$ cat src/rtl/hazard_ctrl.sv
// ============================================================================
// Module   : hazard_ctrl
// Purpose  : Pipeline sequencing, forwarding and hazard control for a
//            five-stage RV32I core.
// Revision : 1.0 - initial release
// ============================================================================
`timescale 1ns/1ps
`default_nettype none

module hazard_ctrl #(
  parameter int FILL_CYCLES = 2,
  parameter int TIMEOUT     = 16,
  parameter int CNT_W       = 32
) (
  input  logic             clk,
  input  logic             rst_n,
  input  logic [4:0]       rs1_d,
  input  logic [4:0]       rs2_d,
  input  logic [4:0]       rs1_e,
  input  logic [4:0]       rs2_e,
  input  logic [4:0]       rd_e,
  input  logic [1:0]       ResultSrc_e,
  input  logic             PCSrc_e,
  input  logic             RegWrite_m,
  input  logic [4:0]       rd_m,
  input  logic             RegWrite_w,
  input  logic [4:0]       rd_w,
  input  logic             mem_req_m,
  input  logic             mem_ready,
  output logic [1:0]       ForwardA_e,
  output logic [1:0]       ForwardB_e,
  output logic             pc_en,
  output logic             fd_en,
  output logic             fd_clr,
  output logic             de_en,
  output logic             de_clr,
  output logic             em_en,
  output logic             mw_en,
  output logic             mw_clr,
  output logic             mem_err,
  output logic [CNT_W-1:0] stall_cnt,
  output logic [CNT_W-1:0] flush_cnt
);

  localparam logic [1:0] S_FILL     = 2'd0;
  localparam logic [1:0] S_RUN      = 2'd1;
  localparam logic [1:0] S_MEM_WAIT = 2'd2;
  localparam logic [1:0] S_ERROR    = 2'd3;

  localparam int FILL_W = $clog2(FILL_CYCLES + 1) + 1;
  localparam int WAIT_W = $clog2(TIMEOUT + 1) + 1;

  // A zero-length fill or timeout degenerates to a single cycle.
  localparam logic [FILL_W-1:0] FILL_LAST = FILL_W'((FILL_CYCLES > 0) ? FILL_CYCLES - 1 : 0);
  localparam logic [WAIT_W-1:0] WAIT_LAST = WAIT_W'((TIMEOUT > 0) ? TIMEOUT - 1 : 0);
  localparam logic [CNT_W-1:0]  CNT_MAX   = '1;

  logic [1:0]        state_q, state_d;
  logic [FILL_W-1:0] fill_cnt_q, fill_cnt_d;
  logic [WAIT_W-1:0] wait_cnt_q, wait_cnt_d;
  logic [CNT_W-1:0]  stall_cnt_q, stall_cnt_d;
  logic [CNT_W-1:0]  flush_cnt_q, flush_cnt_d;

  logic lwstall;
  logic freeze;

  // M-stage result is newer than W-stage, so it wins when both match.
  always_comb begin
    ForwardA_e = 2'b00;
    if (RegWrite_m && (rd_m != 5'd0) && (rd_m == rs1_e))
      ForwardA_e = 2'b10;
    else if (RegWrite_w && (rd_w != 5'd0) && (rd_w == rs1_e))
      ForwardA_e = 2'b01;
  end

  always_comb begin
    ForwardB_e = 2'b00;
    if (RegWrite_m && (rd_m != 5'd0) && (rd_m == rs2_e))
      ForwardB_e = 2'b10;
    else if (RegWrite_w && (rd_w != 5'd0) && (rd_w == rs2_e))
      ForwardB_e = 2'b01;
  end

  assign lwstall = (ResultSrc_e == 2'b01) && (rd_e != 5'd0) &&
                   ((rd_e == rs1_d) || (rd_e == rs2_d));
  assign freeze  = mem_req_m && !mem_ready;

  always_comb begin
    state_d     = state_q;
    fill_cnt_d  = fill_cnt_q;
    wait_cnt_d  = wait_cnt_q;
    stall_cnt_d = stall_cnt_q;
    flush_cnt_d = flush_cnt_q;
    pc_en       = 1'b0;
    fd_en       = 1'b0;
    fd_clr      = 1'b0;
    de_en       = 1'b0;
    de_clr      = 1'b0;
    em_en       = 1'b0;
    mw_en       = 1'b0;
    mw_clr      = 1'b0;

    case (state_q)
      S_FILL: begin
        fd_clr     = 1'b1;
        de_en      = 1'b1;
        de_clr     = 1'b1;
        em_en      = 1'b1;
        mw_en      = 1'b1;
        fill_cnt_d = fill_cnt_q + FILL_W'(1);
        if (fill_cnt_q >= FILL_LAST)
          state_d = S_RUN;
      end

      S_RUN, S_MEM_WAIT: begin
        pc_en = 1'b1;
        fd_en = 1'b1;
        de_en = 1'b1;
        em_en = 1'b1;
        mw_en = 1'b1;
        // A freeze holds E, so branch and load-use are re-judged once it lifts.
        if (freeze) begin
          pc_en  = 1'b0;
          fd_en  = 1'b0;
          de_en  = 1'b0;
          em_en  = 1'b0;
          mw_clr = 1'b1;
        end else if (PCSrc_e) begin
          fd_clr = 1'b1;
          de_clr = 1'b1;
        end else if (lwstall) begin
          pc_en  = 1'b0;
          fd_en  = 1'b0;
          de_clr = 1'b1;
        end

        if ((freeze || (lwstall && !PCSrc_e)) && (stall_cnt_q != CNT_MAX))
          stall_cnt_d = stall_cnt_q + CNT_W'(1);
        if ((state_q == S_RUN) && !freeze && PCSrc_e && (flush_cnt_q != CNT_MAX))
          flush_cnt_d = flush_cnt_q + CNT_W'(1);

        if (state_q == S_RUN) begin
          if (freeze) begin
            state_d    = S_MEM_WAIT;
            wait_cnt_d = '0;
          end
        end else begin
          if (!freeze)
            state_d = S_RUN;
          else if (wait_cnt_q >= WAIT_LAST)
            state_d = S_ERROR;
          else
            wait_cnt_d = wait_cnt_q + WAIT_W'(1);
        end
      end

      S_ERROR: begin
        state_d = S_ERROR;
      end

      default: begin
        state_d = S_FILL;
      end
    endcase
  end

  always_ff @(posedge clk or negedge rst_n) begin
    if (!rst_n) begin
      state_q     <= S_FILL;
      fill_cnt_q  <= '0;
      wait_cnt_q  <= '0;
      stall_cnt_q <= '0;
      flush_cnt_q <= '0;
    end else begin
      state_q     <= state_d;
      fill_cnt_q  <= fill_cnt_d;
      wait_cnt_q  <= wait_cnt_d;
      stall_cnt_q <= stall_cnt_d;
      flush_cnt_q <= flush_cnt_d;
    end
  end

  assign mem_err   = (state_q == S_ERROR);
  assign stall_cnt = stall_cnt_q;
  assign flush_cnt = flush_cnt_q;

endmodule

`default_nettype wire

$ cat config.mk
export PLATFORM = asap7
export DESIGN_NAME = hazard_ctrl
export DESIGN_NICKNAME = d
export VERILOG_FILES = /design/src/rtl/hazard_ctrl.sv
export SDC_FILE = /design/constraint.sdc
export NUM_CORES = 1
export LEC_CHECK = 0
export ABC_AREA = 1
export BUFFER_PORTS_ARGS = -buffer_cell BUFx2_ASAP7_75t_R
export CAP_MARGIN = 5
export CORE_ASPECT_RATIO = 0.5
export CORE_MARGIN = 0.75
export CORE_UTILIZATION = 45
export CORNER = TC
export CTS_CLUSTER_DIAMETER = 20
export CTS_CLUSTER_SIZE = 25
export DETAILED_ROUTE_END_ITERATION = 8
export PLACE_DENSITY = 0.73
export RECOVER_POWER = 100
export SYNTH_ARGS = -nofsm -noshare
export SYNTH_HDL_FRONTEND = slang
export SYNTH_SLANG_ARGS = --single-unit
$ cat constraint.sdc
# times in ps, capacitances in fF
create_clock -name clk -period 450 [get_ports clk]
set_clock_uncertainty 5 [all_clocks]
set_input_delay 45 -clock clk [delete_from_list [all_inputs] [get_ports clk]]
set_output_delay 45 -clock clk [all_outputs]
set_load 1 [all_outputs]
* After elaboration in Yosys (flattened, before gate mapping)
Cells that the tools add are included.
Cells by class: reductions and logical operators 29, muxes and demuxes 30, equality and inequality tests 16, $add $sub $neg 4, $lt $le $gt $ge 2
Operators with widths (count):
- $add 32x1->32 const B | 2
- $ne 32x32->1 const B | 2
- $eq 5x5->1 | 6
- $mux 6 | 4
- $mux 1 | 15
- $reduce_bool 5->1 | 3
- $logic_and 1x1->1 | 14
- $mux 2 | 7
- $add 6x1->6 const B | 1
- $ge 6x4->1 const B | 1
- $pmux 1 s2 | 3
- $pmux 2 s3 | 1
- $reduce_and 3->1 | 2
- $eq 2x1->1 const B | 2
- $eq 2x2->1 const B | 2
- $ne 2x2->1 const B | 2
- $ne 4x4->1 const B | 1
- $reduce_and 2->1 | 2
- $add 3x1->3 const B | 1
- $ge 3x1->1 const B | 1
- $logic_not 1->1 | 3
- $ne 3x3->1 const B | 1
- $reduce_or 3->1 | 1
- $logic_not 2->1 | 1
- 2 further kinds | 3
Word-level totals: logic and storage cells 86, register bits after elaboration 75, bits of input ports 44, output and inout bits 77

* Longest topological paths before layout
Gate-level depths: netlist of run 1.
depth after elaboration 7, mapped depth 10, mapped depth without buffers 10

* Least setup slack after synthesis of run 1
Ideal clock, no wire load.
path type flip-flop to flip-flop, start register flush_cnt_q[0], in the netlist flush_cnt[0], end register flush_cnt_q[15], in the netlist flush_cnt[15], setup slack 129.3 ps, period minus slack after synthesis 320.7 ps, data required time 416.7 ps, cell stages (with the launch flop) 10, path buffers 1, data arrival time 287.3 ps, setup time 28.3 ps, path through DFFASRHQNx1 > NOR2x2 > NAND2x2 > NOR2x2 > NAND2x2 > NOR3x2 > AOI21x1 > BUFx6f > NAND2x1 > OAI21x1
Between the ends: word-level cells in the longest chain between the ends 3, elaborated cells on any way between the ends 4, classes of those cells add/sub: 1; eq/ne: 1; reduce/logical: 2
Ends and longest elaborated chain:
- from (decl) | line 62 | logic [CNT_W-1:0] flush_cnt_q, flush_cnt_d;
- from (signal assigned) | line 179 | flush_cnt_q <= flush_cnt_d;
- parallel branches: the longest is 3 deep, another holds $add 32x1->32
Several ways; the timed one is not identified. A chain may end at the register's enable or synchronous reset.

* Worst setup path after layout of run 1
start register stall_cnt_q[0], in the netlist stall_cnt[0], end register stall_cnt_q[12], in the netlist stall_cnt[12]
Between the ends: word-level cells in the longest chain between the ends 3, elaborated cells on any way between the ends 4, classes of those cells add/sub: 1; eq/ne: 1; reduce/logical: 2
Ends and longest elaborated chain:
- from (decl) | line 61 | logic [CNT_W-1:0] stall_cnt_q, stall_cnt_d;
- from (signal assigned) | line 178 | stall_cnt_q <= stall_cnt_d;
- parallel branches: the longest is 3 deep, another holds $add 32x1->32
Several ways; the timed one is not identified.

==> key figures, run 1 <==
Global routing
  – Pin count of the biggest net entering global routing: 47
  – Vias in the first global route: 5747
  – First-pass GRT wire length: 2.618 mm
  – GRT Total Usage: 8.571%
  – GRT overflow: 0

Placed design
  – Dpl ws: 96.08 ps
  – Routability cong.: between 0.5 and 0.6
  – HPWL Detailed: 1.247 mm
  – Port-buffer cells: 120
  – Placed cell count: 890

Clocking
  – CTS Buf Count: 9
  – Setup bufs post-CTS: 0
  – Htree depth: 3
  – Clk Latency, worst-skew pair: 65 ps
  – Clock Tree Root: BUFx4
  – TritonCTS clock tree: built
  – PostCTS Resize Cnt: 0
  – Sink Count: 75
  – CTS hold repair buffers: 0
  – Clock transition at the registers of the reported paths: ~23 ps
  – Clock buffer depth: 2

Power and ir drop
  – Gate power share: 48.3%
  – Static leakage: between 70 and 80 nW
  – Clk pwr share: 18.8%
  – Internal power: between 0.0003 and 0.0004 W
  – Switching share of power: 42.25%
  – P per Cell Area: 6952 mW/mm2
  – Peak supply drop: 2.339 mV
  – NetSw: 0.0002900 W
  – Register share of total power: about a third

Yosys
  – Yosys warns: 1
  – Post-synthesis register bit count: 75
  – Synthesized instance count: 633
  – Seq/Total Area, Yosys: approximately a third
  – Synth Cell Area: 84.48 um2
  – Syn_area_per_cell: ~0.13 um2
  – Post-synthesis cell type count: 30

Finish
  – Non-filler cells, final: 905
  – P&R area growth vs syn: 16.84%
  – Filler cells: 1027
  – Fraction of layout cells with a size suffix above 1: 30.42%
  – Final #Nets: 875
  – Most common cell after layout, fill and taps aside: BUFx2
  – # diodes: 0
  – Most frequent cells in the layout: BUFx2, INVx1, NOR2x1

Run status
  – Status: finished clean

Timing
  – Fmax: 2.550 GHz
  – Final hold violations: 0
  – Slew @ Worst Pin: between 200 and 250 ps
  – Worst setup margin: 57.85 ps
  – Slew Limit Fails: 0
  – Post-route setup TNS: 0 ps
  – Rel. slew slack: between 20% and 30%
  – Final setup fails: 0
  – Fin crit share: 87.14%
  – RSZ-0062 raised after global routing: no
  – Post-route minimum period: 392.1 ps

Critical path
  – Critical path's slowest cell: DFFASRHQNx1
  – Worst Setup End Kind: register
  – Critical-path maximum fanout: 15
  – Crit path largest cell delay: 77 ps
  – Critical path class: register to register
  – Critical Path Start Type: register
  – Req. time, crit path: approximately 500 ps
  – Crit path DAT: 443 ps
  – Crit-path cells: NOR2x1 > NAND2x1 > NOR2x2 > NAND2x2 > NOR2x2 > NAND2x1 > OAI21x1 > BUFx2 > OAI21x1 > OAI21x1
  – CP Buf/Inv Count: 1
  – CP most frequent cell: OAI21x1
  – CP top delay family: simple AND/OR/NAND/NOR gates

Routing
  – Residual DRC: 0
  – Antenna Nets Post-Route: 0
  – Iter 0 DRT Violations: ~110
  – Drt pass-1 iters: 3
  – Wire per inst: 1.741 um
  – Via count: slightly below 6k
  – Final WL: 1.576 mm
  – Via density: 6.571

Floorplan
  – DIE HEIGHT: 11.19 um
  – Site row count: 35
  – Core Region: 182.7 um2
  – Die area: ~230 um2
  – Die width: 20.88 um
  – Starting Density: a little under half
  – Io pins: 121

Flow run
  – Max cap viols: 0

Min path
  – Hold Crit Class: primary input to async pin
## cell usage after synthesis, drive strengths merged
cell	n	area share [%]
AOI21	24	3.3
DFFASRHQN	75	34
OA21	3	0.36
AO21	14	1.4
NAND2	57	6.3
AND2	16	1.7
OR2	2	0.21
OR3	9	0.93
TIEHI	1	0.052
OR4	5	0.60
OAI21	76	10
XOR2	62	12
BUF	15	1.8
XNOR2	21	4.0
NOR2	87	9.5
AOI22	1	0.17
AND3	36	3.7
NOR3	6	1.3
INV	105	5.5
AND4	5	0.60
NAND3	12	2.4
AO32	1	0.14
## cell families after synthesis
kind of cell | Yosys count | share of synthesized area, %
flip-flops | 75 | 33.66
buffers and inverters | 120 | 7.318
other | 1 | 0.05178
AO/OA/AOI/OAI | 119 | 15.93
AND/OR/NAND/NOR | 235 | 27.29
XOR/XNOR | 83 | 15.76
## worst paths after layout
kind / start / end / slack (ps) / cells after the start
setup / recovery: stall_cnt[0] / stall_cnt[12] / 58 / 10
hold / removal: rst_n / flush_cnt[1] / 4 / 1
setup reg to reg: stall_cnt[0] / stall_cnt[12] / 58 / 10
hold reg to reg: wait_cnt_q[2] / wait_cnt_q[2] / 53 / 1
max in group asynchronous: rst_n / flush_cnt[4] / 292 / 2
min in group clk: PCSrc_e / stall_cnt[0] / 21 / 4
## stage by stage
stage / power [W] / utilization (%) / hold slack [ps] / cell area (um2)
2_1_floorplan: 0.0005094 / - / 18.84 / 87.71
3_3_place_gp: 0.0005712 / 53.54 / 52.72 / 97.82
3_5_place_dp: 0.0005735 / 53.54 / 52.23 / 97.82
4_1_cts: 0.0007012 / 54.43 / 14.20 / 99.44
5_1_grt: 0.0007161 / 54.03 / 11.63 / 98.71
6_report: 0.0006862 / 54.03 / 4.463 / 98.71
## state kept, by name, summed over array words and instances, names as in the netlist
signal / count
stall_cnt: 32
fill_cnt_q: 3
wait_cnt_q: 6
state_q: 2
flush_cnt: 32
## area by class of cell
cell class	count	area (um2)	share of cell area (%)
Tap cell	70	2.041	2.068
Clock inverter	1	0.07290	0.07386
Timing Repair Buffer	128	9.477	9.601
Tie cell	75	3.281	3.323
Sequential cell	75	28.43	28.80
Multi-Input combinational cell	437	49.27	49.91
Clock buffer	14	1.545	1.566
Inverter	105	4.593	4.653
## power by group through the flow
stage	Combinational, W	Sequential, W	Clock (W)
5_1_grt	0.000350	0.000228	0.000138
3_5_place_dp	0.000340	0.000233	0
6_report	0.000332	0.000225	0.000129
2_1_floorplan	0.000280	0.000229	0
4_1_cts	0.000341	0.000229	0.000131
3_3_place_gp	0.000339	0.000233	0
## per-layer routing
layer	vias up	track usage, %	wire length (um)
M4	81	3.613	148
M5	0	1.574	42
M3	282	17.19	770
M2	3279	19.44	615
M1	2305	-	-
M6	0	0	0
M7	-	0	0
## worst reg2reg max path, stage by stage (launching register included)
cell,delay [ps]
DFFASRHQNx1,77
NOR2x1,35
NAND2x1,37
NOR2x2,32
NAND2x2,33
NOR2x2,26
NAND2x1,23
OAI21x1,14
BUFx2,52
OAI21x1,34
OAI21x1,16
Note: power is estimated with default switching activity, not from simulation.
==> run 2: changes to the inputs <==
CORE_MARGIN = unset   (was 0.75)
==> run 2 against run 1 <==
  * Setup slack worse by 18 ps
  * Sequential power about the same
  * Hold slack better by 0.93 ps
==> key figures, run 2 (synthesis gave the netlist of run 1 again) <==
Global routing
  – GRT overflow: 0
  – Pin count of the biggest net entering global routing: 47
  – First-pass GRT wire length: 2.668 mm
  – GRT Total Usage: 8.182%
  – Vias in the first global route: 5780

Critical path
  – Crit path largest cell delay: 94 ps
  – Critical-path maximum fanout: 17
  – Worst Setup End Kind: register
  – Critical path's slowest cell: NAND2x1
  – Crit-path cells: NOR2x1 > NAND2x2 > NOR2x2 > NAND2x1 > NOR3x2 > NAND2x1 > NAND2x1 > XOR2x2
  – CP most frequent cell: NAND2x1
  – Crit path DAT: ~450 ps
  – Worst R2R Path Depth: 8
  – Req. time, crit path: 492 ps
  – R2r startpoint: flush_cnt[1]
  – Critical Path Start Type: register
  – R2r endpoint: flush_cnt[8]
  – Critical path class: register to register
  – Crit path from: flush_cnt[1]
  – R2r setup slk: approximately 40 ps

Finish
  – Fraction of layout cells with a size suffix above 1: approximately 31%
  – Final #Nets: about 900
  – Most frequent cells in the layout: BUFx2, INVx1, NOR2x1
  – Filler cells: 1027
  – Most common cell after layout, fill and taps aside: BUFx2
  – Post-route cell area: 99.41 um2
  – # diodes: 0
  – P&R area growth vs syn: 17.67%

Floorplan
  – DIE HEIGHT: about 12 um
  – Core Region: 182.7 um2
  – Site row count: 35
  – Starting Density: 46.24%
  – Io pins: 121
  – Die width: 21.38 um
  – Die area: 249.8 um2

Power and ir drop
  – Static leakage: 78.77 nW
  – P per Cell Area: 7150 mW/mm2
  – Peak supply drop: 2.463 mV

Clocking
  – Setup bufs post-CTS: 0
  – Clock Tree Root: BUFx4
  – CTS hold repair buffers: 0
  – Clock buffer depth: 2
  – Clk Latency, worst-skew pair: 65 ps
  – TritonCTS clock tree: built
  – Htree depth: 3
  – Sink Count: 75
  – Clock transition at the registers of the reported paths: 25 ps
  – CTS Buf Count: 9
  – PostCTS Resize Cnt: 0

Routing
  – Iter 0 DRT Violations: 109
  – M2 WL: 582 um
  – Wire per inst: about 1.8 um
  – Final WL: approximately 1.6 mm
  – WL M3: 813 um
  – Drt pass-1 iters: 4
  – Residual DRC: 0
  – Max layer used: M5
  – M4 wire len: 157 um
  – Antenna Nets Post-Route: 0
  – Via count: 5890
  – Via density: between 6 and 7

Timing
  – Fmax: between 2 and 2.5 GHz
  – Slew @ Worst Pin: about 230 ps
  – Post-route minimum period: 410.2 ps
  – Slew Limit Fails: 0
  – Fin crit share: 91.15%
  – RSZ-0062 raised after global routing: no
  – Final hold violations: 0
  – Final setup fails: 0
  – Post-route setup TNS: 0 ps
  – Rel. slew slack: 28.16%

Placed design
  – HPWL Detailed: 1.324 mm
  – Placed standard-cell area: a little under 100 um2
  – Routability cong.: 0.5593
  – Port-buffer cells: 120

Min path
  – Hold Crit Class: primary input to async pin

Flow run
  – Max cap viols: 0

Run status
  – Status: finished clean
## run 2: cell count changes in the layout (fill, tap and decap cells not counted), sizes merged
cell	change
INV	+1
BUF	+1
## run 2: worst max path at each step
stage | to
after detailed placement | stall_cnt[7]
after CTS | stall_cnt[30]
final | flush_cnt[8]
after global routing | flush_cnt[29]
after global placement | stall_cnt[7]
after floorplan | flush_cnt[15]
## run 2: per-layer routing
layer  vias to the layer above  track usage [%]
M7                           -                0
M2                        3191            16.88
M3                         304            17.13
M4                          88            3.464
M1                        2307                -
M6                           0                0
M5                           0            2.431
## run 2: report_power, final
part           switching (W)  total (W)  internal (W)  leakage [nW]
registers          0.0000314   0.000226      0.000194          12.4
logic               0.000194   0.000335      0.000140          63.8
clock network      0.0000718   0.000150     0.0000785          2.58
total               0.000297   0.000711      0.000413          78.8
## run 2: stage by stage
| step | setup WS (ps) | utilization, % | power, W | hold WS, ps | cells |
|---|---|---|---|---|---|
| global placement | 74.75 | 53.59 | 0.0005693 | 52.79 | 891 |
| global route | 25.20 | 54.41 | 0.0007390 | 13.30 | 907 |
| floorplan | 129.3 | - | 0.0005094 | 18.84 | 707 |
| CTS | 61.54 | 54.69 | 0.0007224 | 12.36 | 907 |
| finish | 39.81 | 54.41 | 0.0007107 | 5.391 | 907 |
| detailed placement | 64.62 | 53.59 | 0.0005739 | 54.50 | 891 |
## run 2: cell type report
cell class / instances / area, um2 / share of cell area, %
multi-input cells: 437 / 49.53 / 49.82
clock inverters: 2 / 0.1604 / 0.1613
clock buffers: 14 / 1.852 / 1.863
flip-flops and latches: 75 / 28.43 / 28.60
tie cells: 75 / 3.281 / 3.300
inverters: 105 / 4.593 / 4.620
repair buffers: 129 / 9.521 / 9.578
well taps: 70 / 2.041 / 2.053
## run 2: critical path: cells and delay by family (launching register included)
kind             cells  cell delay, ps
flip-flops           1              72
XOR/XNOR             1              41
AND/OR/NAND/NOR      7             269
==> run 3: changes to the inputs <==
ABC_AREA = unset   (was 1)
CELL_PAD_IN_SITES_DETAIL_PLACEMENT = 0   (was unset)
CELL_PAD_IN_SITES_GLOBAL_PLACEMENT = 1   (was unset)
GPL_ROUTABILITY_DRIVEN = 1   (was unset)
PLACE_DENSITY = 0.89   (was 0.73)
==> run 3 against run 2 <==
  * Synthesized cell count down 31%
  * Total power down 57%
  * Combinational power down 90%
  * Cell count down 23%
  * Sequential share of layout area up 6.8 points
  * Utilization up 2.2 points
  * Critical path depth down 2
  * Sequential power down 42%
  * Count of clock-buffer cells in the layout unchanged
  * Flip-flop and latch count unchanged
  * Non-clock buffer count down 4
==> key figures, run 3 <==
Timing
  – WHS: about 6.3 ps
  – Worst setup margin: 18.89 ps
  – Slew @ Worst Pin: 123.8 ps
  – Fin crit share: 95.80%
  – Post-route minimum period: 431.1 ps
  – Rel. slew slack: 61.33%
  – Final setup fails: 0
  – RSZ-0062 raised after global routing: no
  – Fmax: 2.320 GHz
  – Slew Limit Fails: 0
  – Final hold violations: 0
  – Post-route setup TNS: 0 ps

Critical path
  – Critical Path Start Type: register
  – Req. time, crit path: 493 ps
  – Critical-path maximum fanout: 28
  – Critical path class: register to register
  – Worst Setup End Kind: register
  – Crit path DAT: 474 ps

Yosys
  – Leading area contributor after synthesis: DFFASRHQNx1
  – FFs w/ async S/R, synth: 100.0%
  – Syn_area_per_cell: 0.1503 um2
  – Post-synthesis cell type count: 33
  – Post-synthesis register bit count: 75
  – Commonest cells in the netlist: INVx1, DFFASRHQNx1, XNOR2x2
  – Top_reg_cell synth: DFFASRHQNx1
  – Yosys warns: 1
  – Synthesized instance count: 434
  – Synth area leaders: DFFASRHQNx1, XNOR2x2, INVx1, OR4x1, OR3x1
  – Count leader, synth: INVx1
  – Seq/Total Area, Yosys: 43.59%
  – Post-synth top area share: a little over two fifths
  – Synth Cell Area: between 60 and 70 um2

Routing
  – Final WL: 1.249 mm
  – Wire per inst: 1.787 um
  – Iter 0 DRT Violations: 58
  – Via count: 4567
  – Via density: between 6 and 7
  – Residual DRC: 0
  – WL M3: just under 600 um
  – M4 wire len: 137 um
  – Drt pass-1 iters: 3
  – M2 WL: 457 um
  – Antenna Nets Post-Route: 0

Run status
  – Status: finished clean

Floorplan
  – Die area: around 200 um2
  – Die width: approximately 19 um
  – Starting Density: 45.96%
  – Site row count: 31
  – Core Region: ~140 um2
  – DIE HEIGHT: 10.51 um
  – Io pins: 121

Clocking
  – PostCTS Resize Cnt: 0
  – Sink Count: 75
  – Clock Tree Root: BUFx4
  – CTS Buf Count: 9
  – Clock transition at the registers of the reported paths: 25 ps
  – Clk Latency, worst-skew pair: 64 ps
  – Htree depth: 3
  – Clock buffer depth: 2
  – TritonCTS clock tree: built

Global routing
  – GRT overflow: 0
  – First-pass GRT wire length: around 2.1 mm
  – Pin count of the biggest net entering global routing: 32
  – Grt peak-use layer: M2
  – M4 track demand over resource: between 4 and 5%
  – GR Util M2: around 16%
  – Vias in the first global route: 4573
  – M3 capacity usage during global routing: 15.34%
  – GRT Total Usage: 7.878%

Power and ir drop
  – Peak supply drop: between 1 and 1.5 mV
  – Static leakage: 67.15 nW
  – P per Cell Area: 3832 mW/mm2

Flow run
  – Max cap viols: 0

Finish
  – Filler cells: 839
  – # diodes: 0
  – P&R area growth vs syn: 23.07%
  – Non-filler cells, final: 699
  – Most common cell after layout, fill and taps aside: BUFx2
  – Most frequent cells in the layout: BUFx2, INVx1, DFFASRHQNx1, TIEHIx1, XNOR2x2
  – Reg area: about 28 um2
  – Final #Nets: 676
  – Area of the multi-input gates: 32.32 um2
  – Fraction of layout cells with a size suffix above 1: 40.03%
  – Post-route cell area: 80.28 um2

Placed design
  – Dpl ws: 25.63 ps
  – Placed cell count: just under 700
  – Routability cong.: 0.5329
  – Placed standard-cell area: 78.32 um2
  – Port-buffer cells: 120
  – HPWL Detailed: 993.6 um

Min path
  – Hold Crit Class: primary input to async pin
run 3: cell types whose count changed after synthesis, sizes merged, moves of 18 or more:
cell / previous run / this run
NAND2: 57 / 10
OR5: 0 / 18
INV: 105 / 77
XNOR2: 21 / 76
OR4: 5 / 34
OAI21: 76 / 7
XOR2: 62 / 3
AND3: 36 / 8
NOR2: 87 / 19
run 3: path summary, 6_finish.rpt:
kind,depth (start not counted),slack (ps),to,startpoint
max in group asynchronous,3,311,flush_cnt[5],rst_n
worst max register to register,6,19,stall_cnt[18],stall_cnt[1]
min in group clk,3,12,state_q[1],mem_ready
worst min-delay path,2,6,stall_cnt[3],rst_n
worst min register to register,1,53,wait_cnt_q[5],wait_cnt_q[5]
worst max-delay path,6,19,stall_cnt[18],stall_cnt[1]
run 3: per-stage QoR:
stage | util [%] | total power (W)
after global routing | 56.56 | 0.0003185
after detailed placement | 55.19 | 0.0001675
after floorplan | - | 0.0001530
after CTS | 56.61 | 0.0003103
final | 56.56 | 0.0003076
after global placement | 55.19 | 0.0001672
run 3: timing repair:
item / in CTS / in global routing
hold endpoints to repair: 26 / 0
setup buffers: 0 / 0
hold buffers: 1 / 0
run 3: cell type report:
| class | count | share of cell area, % |
|---|---|---|
| clock buffer | 14 | 2.216 |
| clock inverter | 2 | 0.1998 |
| inverter | 77 | 4.195 |
| multi-input combinational | 269 | 40.27 |
| sequential | 75 | 35.42 |
| tap | 62 | 2.252 |
| tie | 75 | 4.086 |
| timing repair buffer | 125 | 11.37 |
run 3: cell families (layout without fill, tap and decap cells):
kind of cell / Yosys count / count (layout) / synth area share [%]
AOI/OAI and AO/OA: 42 / 42 / 7.175
and+or+nand+nor: 148 / 148 / 22.84
other: 1 / 75 / 0.06705
DFF: 75 / 75 / 43.59
buffers and inverters: 89 / 218 / 6.772
xor gates and xnor gates: 79 / 79 / 19.56
run 3: routing by layer:
metal,share of wire (%),up-vias
M1,-,1763
M3,47,257
M2,37,2475
M6,0,0
M7,0,-
M4,11,72
M5,4.8,0
run 3: worst max-delay path, stage by stage (launching register included):
cell and delay [ps]:
DFFASRHQNx1 79, OR5x1 60, OR4x2 67, OR4x1 66, NOR3x2 62, OR5x1 46, XNOR2x2 24
run 3: power by group:
part	switching, W	internal [W]	leakage [nW]	total (W)
Sequential	0	0.000130	12.5	0.000130
Clock	0.0000692	0.0000752	2.48	0.000144
Combinational	0.0000165	0.0000167	52.1	0.0000332
Total	0.0000858	0.000222	67.2	0.000308
